[config.mk]
export PLATFORM = ihp-sg13g2
export DESIGN_NAME = core_multicycle_controller_flat
export DESIGN_NICKNAME = d
export VERILOG_FILES = /design/src/rtl/core_multicycle_controller_if.sv /design/src/rtl/core_multicycle_controller.sv /design/src/flat_wrapper.sv
export SDC_FILE = /design/constraint.sdc
export NUM_CORES = 1
export LEC_CHECK = 0
export ABC_AREA = 1
export BUFFER_PORTS_ARGS = -buffer_cell sg13g2_buf_2
export CAP_MARGIN = 20
export CORE_ASPECT_RATIO = 0.75
export CORE_MARGIN = 18
export CORE_UTILIZATION = 50
export CTS_CLUSTER_SIZE = 7
export DETAILED_ROUTE_END_ITERATION = 7
export PLACE_DENSITY = 0.81
export SLEW_MARGIN = 20
export SYNTH_ARGS = -nofsm -noshare
export SYNTH_HDL_FRONTEND = slang
export SYNTH_SLANG_ARGS = --single-unit
[constraint.sdc]
create_clock -name clk -period 5.3 [get_ports clk]
set_input_delay 0.265 -clock clk [delete_from_list [all_inputs] [get_ports clk]]
set_output_delay 0.265 -clock clk [all_outputs]
set_load 0.02 [all_outputs]
[src/rtl/core_multicycle_controller_if.sv]
// Unified instruction/data memory handshake between the controller and memory.
// The controller issues requests; memory answers with mem_ready when the access completes.
interface core_multicycle_controller_if;
   logic mem_req;
   logic mem_write;
   logic iord;
   logic mem_ready;

   modport master (
      output mem_req,
      output mem_write,
      output iord,
      input  mem_ready
   );

   modport slave (
      input  mem_req,
      input  mem_write,
      input  iord,
      output mem_ready
   );
endinterface

[src/rtl/core_multicycle_controller.sv]
// Moore control FSM for a shared-memory multicycle MIPS datapath, with a
// retired-instruction counter for bring-up.
module core_multicycle_controller #(
   parameter int CNT_W = 32
) (
   input  logic                          clk,
   input  logic                          reset,
   input  logic [5:0]                    opcode,
   input  logic [5:0]                    funct,
   input  logic                          zero,
   core_multicycle_controller_if.master  mem,
   output logic                          ir_write,
   output logic                          pc_en,
   output logic                          reg_write,
   output logic                          reg_dest,
   output logic                          mem_to_reg,
   output logic                          alu_src_a,
   output logic [1:0]                    alu_src_b,
   output logic [1:0]                    pc_src,
   output logic [2:0]                    alu_ctrl,
   output logic                          illegal_instr,
   output logic [3:0]                    state,
   output logic [CNT_W-1:0]              instr_count
);

   typedef enum logic [3:0] {
      S_FETCH   = 4'd0,
      S_DECODE  = 4'd1,
      S_MEMADR  = 4'd2,
      S_MEMRD   = 4'd3,
      S_MEMWB   = 4'd4,
      S_MEMWR   = 4'd5,
      S_EXECUTE = 4'd6,
      S_ALUWB   = 4'd7,
      S_BRANCH  = 4'd8,
      S_ADDIEX  = 4'd9,
      S_ADDIWB  = 4'd10,
      S_JUMP    = 4'd11
   } state_t;

   localparam logic [5:0] OP_LW    = 6'b100011;
   localparam logic [5:0] OP_SW    = 6'b101011;
   localparam logic [5:0] OP_RTYPE = 6'b000000;
   localparam logic [5:0] OP_BEQ   = 6'b000100;
   localparam logic [5:0] OP_ADDI  = 6'b001000;
   localparam logic [5:0] OP_J     = 6'b000010;

   localparam logic [2:0] ALU_ADD = 3'b010;
   localparam logic [2:0] ALU_SUB = 3'b110;
   localparam logic [2:0] ALU_AND = 3'b000;
   localparam logic [2:0] ALU_OR  = 3'b001;
   localparam logic [2:0] ALU_SLT = 3'b111;

   typedef struct packed {
      logic       mem_req;
      logic       mem_write;
      logic       iord;
      logic       ir_write;
      logic       pc_en;
      logic       reg_write;
      logic       reg_dest;
      logic       mem_to_reg;
      logic       alu_src_a;
      logic [1:0] alu_src_b;
      logic [1:0] pc_src;
      logic [2:0] alu_ctrl;
      logic       illegal_instr;
   } ctrl_t;

   state_t             state_reg;
   state_t             state_next;
   ctrl_t              ctrl_next;
   ctrl_t              ctrl;
   logic               retire_next;
   logic [CNT_W-1:0]   count_reg;

   always_ff @(posedge clk) begin
      if (reset) begin
         state_reg <= S_FETCH;
         count_reg <= '0;
      end else begin
         state_reg <= state_next;
         if (retire_next) begin
            count_reg <= count_reg + CNT_W'(1);
         end
      end
   end

   always_comb begin
      state_next         = state_reg;
      ctrl_next          = '0;
      ctrl_next.alu_ctrl = ALU_ADD;
      retire_next        = 1'b0;
      case (state_reg)
         S_FETCH: begin
            ctrl_next.mem_req   = 1'b1;
            ctrl_next.alu_src_b = 2'b01;
            ctrl_next.ir_write  = mem.mem_ready;
            ctrl_next.pc_en     = mem.mem_ready;
            if (mem.mem_ready) begin
               state_next = S_DECODE;
            end
         end
         S_DECODE: begin
            ctrl_next.alu_src_b = 2'b11;
            case (opcode)
               OP_LW, OP_SW: state_next = S_MEMADR;
               OP_RTYPE:     state_next = S_EXECUTE;
               OP_BEQ:       state_next = S_BRANCH;
               OP_ADDI:      state_next = S_ADDIEX;
               OP_J:         state_next = S_JUMP;
               default: begin
                  ctrl_next.illegal_instr = 1'b1;
                  state_next              = S_FETCH;
               end
            endcase
         end
         S_MEMADR: begin
            ctrl_next.alu_src_a = 1'b1;
            ctrl_next.alu_src_b = 2'b10;
            state_next          = (opcode == OP_LW) ? S_MEMRD : S_MEMWR;
         end
         S_MEMRD: begin
            ctrl_next.mem_req = 1'b1;
            ctrl_next.iord    = 1'b1;
            if (mem.mem_ready) begin
               state_next = S_MEMWB;
            end
         end
         S_MEMWB: begin
            ctrl_next.reg_write  = 1'b1;
            ctrl_next.mem_to_reg = 1'b1;
            retire_next          = 1'b1;
            state_next           = S_FETCH;
         end
         S_MEMWR: begin
            ctrl_next.mem_req   = 1'b1;
            ctrl_next.mem_write = 1'b1;
            ctrl_next.iord      = 1'b1;
            if (mem.mem_ready) begin
               retire_next = 1'b1;
               state_next  = S_FETCH;
            end
         end
         S_EXECUTE: begin
            ctrl_next.alu_src_a = 1'b1;
            state_next          = S_ALUWB;
            case (funct)
               6'b100000: ctrl_next.alu_ctrl = ALU_ADD;
               6'b100010: ctrl_next.alu_ctrl = ALU_SUB;
               6'b100100: ctrl_next.alu_ctrl = ALU_AND;
               6'b100101: ctrl_next.alu_ctrl = ALU_OR;
               6'b101010: ctrl_next.alu_ctrl = ALU_SLT;
               default: begin
                  ctrl_next.illegal_instr = 1'b1;
                  state_next              = S_FETCH;
               end
            endcase
         end
         S_ALUWB: begin
            ctrl_next.reg_write = 1'b1;
            ctrl_next.reg_dest  = 1'b1;
            retire_next         = 1'b1;
            state_next          = S_FETCH;
         end
         S_BRANCH: begin
            ctrl_next.alu_src_a = 1'b1;
            ctrl_next.alu_ctrl  = ALU_SUB;
            ctrl_next.pc_src    = 2'b01;
            ctrl_next.pc_en     = zero;
            retire_next         = 1'b1;
            state_next          = S_FETCH;
         end
         S_ADDIEX: begin
            ctrl_next.alu_src_a = 1'b1;
            ctrl_next.alu_src_b = 2'b10;
            state_next          = S_ADDIWB;
         end
         S_ADDIWB: begin
            ctrl_next.reg_write = 1'b1;
            retire_next         = 1'b1;
            state_next          = S_FETCH;
         end
         S_JUMP: begin
            ctrl_next.pc_src = 2'b10;
            ctrl_next.pc_en  = 1'b1;
            retire_next      = 1'b1;
            state_next       = S_FETCH;
         end
         default: begin
            // Unreachable encodings recover to FETCH with every output quiet.
            ctrl_next  = '0;
            state_next = S_FETCH;
         end
      endcase
   end

   // Reset silences every control line, even while the state register is unknown.
   assign ctrl = reset ? '0 : ctrl_next;

   assign mem.mem_req    = ctrl.mem_req;
   assign mem.mem_write  = ctrl.mem_write;
   assign mem.iord       = ctrl.iord;
   assign ir_write       = ctrl.ir_write;
   assign pc_en          = ctrl.pc_en;
   assign reg_write      = ctrl.reg_write;
   assign reg_dest       = ctrl.reg_dest;
   assign mem_to_reg     = ctrl.mem_to_reg;
   assign alu_src_a      = ctrl.alu_src_a;
   assign alu_src_b      = ctrl.alu_src_b;
   assign pc_src         = ctrl.pc_src;
   assign alu_ctrl       = ctrl.alu_ctrl;
   assign illegal_instr  = ctrl.illegal_instr;
   assign state          = state_reg;
   assign instr_count    = count_reg;

endmodule

[src/flat_wrapper.sv]
// flat-port wrapper written by rule: the top's interface ports become plain ports
module core_multicycle_controller_flat 
#(
   parameter int CNT_W = 32
)
  (clk, reset, opcode, funct, zero, ir_write, pc_en, reg_write, reg_dest, mem_to_reg, alu_src_a, alu_src_b, pc_src, alu_ctrl, illegal_instr, state, instr_count, mem_mem_req, mem_mem_write, mem_iord, mem_mem_ready);
  core_multicycle_controller_if mem_i ();
  input  logic clk;
  input  logic reset;
  input  logic [5:0] opcode;
  input  logic [5:0] funct;
  input  logic zero;
  output logic ir_write;
  output logic pc_en;
  output logic reg_write;
  output logic reg_dest;
  output logic mem_to_reg;
  output logic alu_src_a;
  output logic [1:0] alu_src_b;
  output logic [1:0] pc_src;
  output logic [2:0] alu_ctrl;
  output logic illegal_instr;
  output logic [3:0] state;
  output logic [CNT_W-1:0] instr_count;
  output wire logic [$bits(mem_i.mem_req)-1:0] mem_mem_req;
  output wire logic [$bits(mem_i.mem_write)-1:0] mem_mem_write;
  output wire logic [$bits(mem_i.iord)-1:0] mem_iord;
  input wire logic [$bits(mem_i.mem_ready)-1:0] mem_mem_ready;
  assign mem_mem_req = mem_i.mem_req;
  assign mem_mem_write = mem_i.mem_write;
  assign mem_iord = mem_i.iord;
  assign mem_i.mem_ready = mem_mem_ready;
  core_multicycle_controller #(.CNT_W(CNT_W)) u_core (.clk(clk), .reset(reset), .opcode(opcode), .funct(funct), .zero(zero), .mem(mem_i), .ir_write(ir_write), .pc_en(pc_en), .reg_write(reg_write), .reg_dest(reg_dest), .mem_to_reg(mem_to_reg), .alu_src_a(alu_src_a), .alu_src_b(alu_src_b), .pc_src(pc_src), .alu_ctrl(alu_ctrl), .illegal_instr(illegal_instr), .state(state), .instr_count(instr_count));
endmodule
==> results.md, run 1 <==
• length of the first detailed-routing pass in iterations: 4
• Top cell by count, worst path: nand2_2
• Largest delay share family, worst path: simple AND/OR/NAND/NOR gates
• type of element capturing the critical path: register
• routed wirelength normalized by instance count: 19.9 um
• most used cells in the layout excluding fill and tap cells: 68 x buf_2, 49 x nor2_1, 47 x inv_1, 42 x nand2_1, 38 x nor3_1
• critical path peak fanout: 8
• count of cells along the worst register-to-register path: 20
• CP max stage cell: buf_1
• count of cells along the worst hold path: 4
• final worst-path cycle share: 40.1%
• count of final max-slew check failures: 0
• run status: complete, no violations
• num ports: 69
• Max Root-Sink Buffers: 2
• growth of design area from synthesis to finish: 25.4%
• portion of synthesized cell area occupied by the leading cell type: 43.6%
• first-pass GRT wire length: 13.6 mm
• Die W: 140 um
• type of element launching the critical path: register
• clk sinks: 36
• count of nets after finishing: 440
• unrepaired setup endpoints after global routing: no
• total of warnings raised by yosys: 1
• maximum number of pins on one net before global-route repair: 9
• root cell of the clock tree: buf_4
• max-fanout violation count: 0
• headroom to the max-slew limit: 89.6%
• DR vias: 2,242
• number of antenna violations at the first check in global routing: 0
• Post-Syn Instances: 307
• number of setup violations in the final report: 0
• flip-flop count of the largest register after layout: 32
• ratio of cells with drive above 1 in the final layout: 23.5%
• final wirelength: 8.47 mm
• max_cap viols: 0
• number of DRC markers in iteration 0: 95
• gr ovfl total: 0
• GRT Util Overall: 7.55%
• hpwl dp: 7.10 mm
• floorplan die height: 114 um
• antenna-violating nets left: 0
• critical path cell sequence: buf_1 > inv_8 > nand3_1 > nor2_1 > nor3_1 > nand2_2 > nand3_1 > inv_2 > nand2_2 > inv_2 > nand2_2 > nor2b_2 > nand2_2 > nor2_2 > nand2_2 > nor4_2 > nand2_2 > inv_1 > nor2_1 > nor3_1
• total of buffers placed on input and output ports: 68
• portion of the post-synthesis area used by sequential elements: 43.6%
• area post-placement: 4920 sq um
• average cell area after synthesis: 13.2 sq um
• Core Box Area: 7800 sq um
• standard-cell rows: 20
• worst hold slack across all endpoints: 0.304 ns
• Post-CTS Setup Inserts: 0
• FF+latch count, synth: 36
• highest cell delay on the worst timing path: 0.20 ns
• power density over the cells: 122 nW/um^2
• post-CTS sizing: 0
• final standard cell area without fillers: 5080 sq um
• Worst Skew: 0.00605 ns
• residual DRC count: 0
• clock input transition at the sequential cells of the worst setup and hold paths: 0.04 ns
• Leakage Power: 185 nW
• worst min-delay path class: in -> reg
• via count of the first global-routing pass: 2,289
• leading cell type in the layout, fill and taps excluded: buf_2
• CP bufs+invs: 5
• routability cong.: 0.522
• diodes inserted: 0
• total stage count of the critical path: 20
• Min Clock Period, post-route: 2.12 ns
• largest area contributor in the synthesized netlist: dfrbpq_1
• cell types occupying the most area after synthesis: dfrbpq_1 44%, nor2_1 8.8%, nor3_1 8.5%, nand2_1 7.5%, inv_1 5.8%
• via-per-instance ratio: 5.26
• number of well taps: 0
• effective utilization at floorplan: 51.9%
• Max rail drop VDD: 0.832 mV
• CP arrival: 2.21 ns
• setup_tns: 0 ns
• Worst Path Required: 5.39 ns
• Distinct cells, synth: 28
• area of the mapped netlist: 4050 sq um
• Max Clock Freq: 471 MHz
• transition at the pin with the smallest max-transition slack: 0.262 ns
• Critical Setup Path Class: reg -> reg
• Clock Latency Late Sink: 0.23 ns
• Num CTS Buffers: 9
• number of hold buffers added after CTS: 0
• hold violation total from the final report: 0
• clock tree from TritonCTS: done
• Max H-tree Level: 3
• die area: 15,900 sq um
==> cells by family (layout without fill, tap and decap cells) <==
family | count (synthesis) | count (layout) | synth area share (%)
other | 1 | 36 | 0.179
flip-flops | 36 | 36 | 43.6
XOR/XNOR | 9 | 9 | 3.23
AO/OA/AOI/OAI | 31 | 31 | 7.17
buffers and inverters | 55 | 139 | 8.70
AND/OR/NAND/NOR | 175 | 175 | 37.2
==> through the flow <==
stage	worst slack [ns]	std cells	power, mW	util, %
floorplan	3.55	342	0.456	-
CTS	3.21	426	0.621	65.1
global placement	3.34	413	0.490	63.1
finish	3.18	426	0.619	65.1
detailed placement	3.24	413	0.493	63.1
global route	2.93	426	0.645	65.1
==> cells in the mapped netlist <==
cell / count
nor2_1: 49
inv_1: 43
nand2_1: 42
nor3_1: 38
dfrbpq_1: 36
a21oi_1: 19
nand3_1: 13
o21ai_1: 10
nand2_2: 7
buf_1: 6
xnor2_1: 6
and2_1: 4
nand4_1: 4
nor2b_1: 4
nor3_2: 4
inv_2: 3
nor2_2: 3
nor2b_2: 3
xor2_1: 3
nor4_1: 2
a21o_1: 1
a221oi_1: 1
buf_8: 1
inv_4: 1
inv_8: 1
nand2b_1: 1
nor4_2: 1
tiehi: 1
==> final timing paths <==
| path | from | end | slack, ns |
|---|---|---|---|
| hold / removal | reset | u_core.instr_count[8] | 0.30 |
| hold reg to reg | u_core.instr_count[18] | u_core.instr_count[18] | 0.32 |
| setup / recovery | u_core.state[1] | u_core.instr_count[21] | 3.18 |
| setup reg to reg | u_core.state[1] | u_core.instr_count[21] | 3.18 |
==> tightest hold or removal path: stages <==
cell,delay (ns)
buf_2,0.10
inv_1,0.06
o21ai_1,0.04
nor2b_1,0.03
==> routing by layer <==
metal / wire [um] / part of all wire, % / track usage, %
Metal5: 0 / 0 / 0
Metal2: 4510 / 53 / 19.2
Metal4: 190 / 2.2 / 0
Metal3: 3770 / 44 / 12.1
==> layout make-up <==
class                   count  area [sq um]
multi-input cells         215          1930
flip-flops and latches     36          1760
tie cells                  36           261
inverters                  48           285
clock buffers               9           131
repair buffers             78           689
fillers                   442          2730
clock inverters             4          21.8
==> report_power, final <==
group | internal (mW) | switching [mW]
clock network | 0.0644 | 0.0650
logic | 0.0339 | 0.0708
registers | 0.378 | 0.00708
(Power assumes the default switching activity.)
==> inputs of run 2 (changes only) <==
--- a/config.mk
+++ b/config.mk
@@ -5,7 +5,7 @@
 export SDC_FILE = /design/constraint.sdc
 export NUM_CORES = 1
 export LEC_CHECK = 0
-export ABC_AREA = 1
+export ABC_AREA = 0
 export BUFFER_PORTS_ARGS = -buffer_cell sg13g2_buf_2
 export CAP_MARGIN = 20
 export CORE_ASPECT_RATIO = 0.75
@@ -13,7 +13,7 @@
 export CORE_UTILIZATION = 50
 export CTS_CLUSTER_SIZE = 7
 export DETAILED_ROUTE_END_ITERATION = 7
-export PLACE_DENSITY = 0.81
+export PLACE_DENSITY = 0.8
 export SLEW_MARGIN = 20
 export SYNTH_ARGS = -nofsm -noshare
 export SYNTH_HDL_FRONTEND = slang
==> constraint.sdc (replaced) <==
create_clock -name clk -period 2 [get_ports clk]
set_input_delay 0.1 -clock clk [delete_from_list [all_inputs] [get_ports clk]]
set_output_delay 0.1 -clock clk [all_outputs]
set_load 0.02 [all_outputs]
==> run 2 against run 1 <==
Against the previous run:
- cell count fell by 1.6%
- area after synthesis rose by 11%
- final area rose by 6.0%
- combinational power rose to 5.7 times the previous value
- critical path type unchanged
- utilization fell by 2.8 points
- synthesized cell count fell by 0.98%
- sequential power rose to 2.7 times the previous value
- largest cell class unchanged
- first-iteration DRC count rose by 39%
- sequential share of layout area fell by 2.0 points
- highest routed layer unchanged
- critical endpoint is now u_core.instr_count[8]
==> results.md, run 2 <==
• Die W: 145 um
• number of DRC markers in iteration 0: 132
• via-per-instance ratio: 5.82
• Core Box Area: 8650 sq um
• startpoint of the worst register-to-register path: u_core.state[2]
• Max Clock Freq: 659 MHz
• residual DRC count: 0
• Min Clock Period, post-route: 1.52 ns
• share of the core filled with cells in the final layout: 62.2%
• number of hold buffers added after CTS: 0
• diodes inserted: 0
• Max rail drop VDD: 7.01 mV
• type of element capturing the critical path: register
• clk sinks: 36
• length of the first detailed-routing pass in iterations: 4
• max_cap viols: 0
• Clock Latency Late Sink: 0.23 ns
• cell types occupying the most area after synthesis: dfrbpq_1 39%, nor2_1 5.3%, a21oi_1 5.2%, xnor2_1 5.2%, o21ai_1 4.0%
• floorplan die height: 118 um
• Placed Cells: 406
• portion of the post-synthesis area used by sequential elements: 39.2%
• area of the mapped netlist: 4500 sq um
• DR vias: 2,437
• final std cells w/o fill: 419
• hold violation total from the final report: 0
• # fillers: 491
• final worst-path cycle share: 75.9%
• Critical Setup Path Class: reg -> reg
• transition at the pin with the smallest max-transition slack: 0.307 ns
• count of nets after finishing: 433
• largest area contributor in the synthesized netlist: dfrbpq_1
• total of warnings raised by yosys: 1
• standard-cell rows: 21
• number of antenna violations at the first check in global routing: 0
• antenna-violating nets left: 0
• die area: 17,200 sq um
• gr ovfl total: 0
• max-fanout violation count: 0
• Distinct cells, synth: 32
• worst min-delay path class: in -> reg
• unrepaired setup endpoints after global routing: no
• worst hold start: opcode[4]
• final wirelength: 9.27 mm
• commonest cells in the netlist: 36 x dfrbpq_1, 33 x nor2_1, 26 x a21oi_1
• Post-Syn Instances: 304
• CP arrival: 1.62 ns
• effective utilization at floorplan: 52.0%
• Leakage Power: 221 nW
• count of final max-slew check failures: 0
• portion of synthesized cell area occupied by the leading cell type: 39.2%
• pre-CTS WS: 0.509 ns
• routed wirelength normalized by instance count: 22.1 um
• worst hold slack across all endpoints: 0.146 ns
• clock tree from TritonCTS: done
• Max H-tree Level: 3
• clock input transition at the sequential cells of the worst setup and hold paths: 0.04 ns
• average cell area after synthesis: 14.8 sq um
• power density over the cells: 369 nW/um^2
• most used cells in the layout excluding fill and tap cells: 68 x buf_2, 36 x dfrbpq_1, 36 x tiehi, 33 x nor2_1, 26 x a21oi_1
• number of setup violations in the final report: 0
• timing startpoint of the critical path: u_core.state[2]
• run status: complete, no violations
• total of buffers placed on input and output ports: 68
• setup_tns: 0 ns
• Worst Path Required: 2.10 ns
• Max Root-Sink Buffers: 2
• Num CTS Buffers: 9
• headroom to the max-slew limit: 87.8%
• maximum number of pins on one net before global-route repair: 9
• ratio of cells with drive above 1 in the final layout: 19.8%
• leading cell type in the layout, fill and taps excluded: buf_2
• num ports: 69
• Worst Skew: 0.00647 ns
• first-pass GRT wire length: 15.1 mm
• hpwl dp: 7.42 mm
• FF+latch count, synth: 36
• most frequent cell after synthesis: dfrbpq_1
• post-CTS sizing: 0
• via count of the first global-routing pass: 2,451
• number of well taps: 0
• Post-CTS Setup Inserts: 0
• PnR worst setup slack: 0.482 ns
• type of element launching the critical path: register
• critical path peak fanout: 7
• GRT Util Overall: 7.52%
• primary flip-flop cell chosen by synthesis mapping: dfrbpq_1
• routability cong.: 0.516
• root cell of the clock tree: buf_4
• growth of design area from synthesis to finish: 19.7%
• flip-flop count of the largest register after layout: 32
-- run 2: cell types whose count changed in the layout (fill, tap and decap cells not counted), sizes merged, moves of 5 or more --
| cell | before | now |
|---|---|---|
| a21oi | 19 | 26 |
| inv | 52 | 17 |
| buf | 87 | 98 |
| o21ai | 10 | 20 |
| or3 | 0 | 17 |
| nand4 | 4 | 12 |
| and4 | 0 | 6 |
| nor2 | 52 | 33 |
| nand2 | 49 | 14 |
| or4 | 0 | 5 |
| xnor2 | 6 | 16 |
| nor4 | 3 | 15 |
| nor3 | 42 | 16 |
-- run 2: stage by stage --
stage	power, mW	cell area, sq um
6_report	1.99	5380
5_1_grt	2.10	5380
4_1_cts	1.99	5380
3_5_place_dp	1.65	5230
3_3_place_gp	1.64	5230
2_1_floorplan	1.52	4750
-- run 2: cell families after synthesis --
family                 synth area share [%]
flip-flops                             39.2
XOR/XNOR                               6.13
AND/OR/NAND/NOR                        33.9
buffers and inverters                  7.99
other                                 0.161
multiplexers                          0.807
AO/OA/AOI/OAI                          11.7
-- run 2: per-layer routing --
layer | share of wire, % | global-route usage (%) | routed length (um)
Metal3 | 44 | 11.6 | 4110
Metal5 | 0 | 0 | 0
Metal4 | 2.0 | 0.192 | 188
Metal2 | 54 | 19.3 | 4980
-- run 2: power by group --
part           switching (mW)  internal, mW
combinational           0.388         0.209
sequential             0.0244          1.03
clock                   0.169         0.171
-- run 2: critical path, cell delays in order, from the launching register on --
cell      delay, ns
dfrbpq_1       0.23
nor2b_1        0.19
a22oi_1        0.21
buf_1          0.17
buf_1          0.15
nor4_1         0.25
nand3_1        0.14
a21oi_1        0.08
-- run 2: cell type report --
type	instances	area, sq um	share of cell area [%]
clock inverters	4	21.8	0.404
repair buffers	89	769	14.3
clock buffers	9	131	2.43
inverters	13	70.8	1.31
flip-flops and latches	36	1760	32.8
multi-input cells	232	2370	44.0
tie cells	36	261	4.85
-- run 2: path summary, 6_finish.rpt --
| check | to | slack (ns) | cells past startpoint |
|---|---|---|---|
| setup / recovery | u_core.instr_count[8] | 0.48 | 7 |
| hold / removal | u_core.state[3] | 0.15 | 4 |
| setup reg to reg | u_core.instr_count[8] | 0.48 | 7 |
| hold reg to reg | u_core.instr_count[10] | 0.34 | 2 |
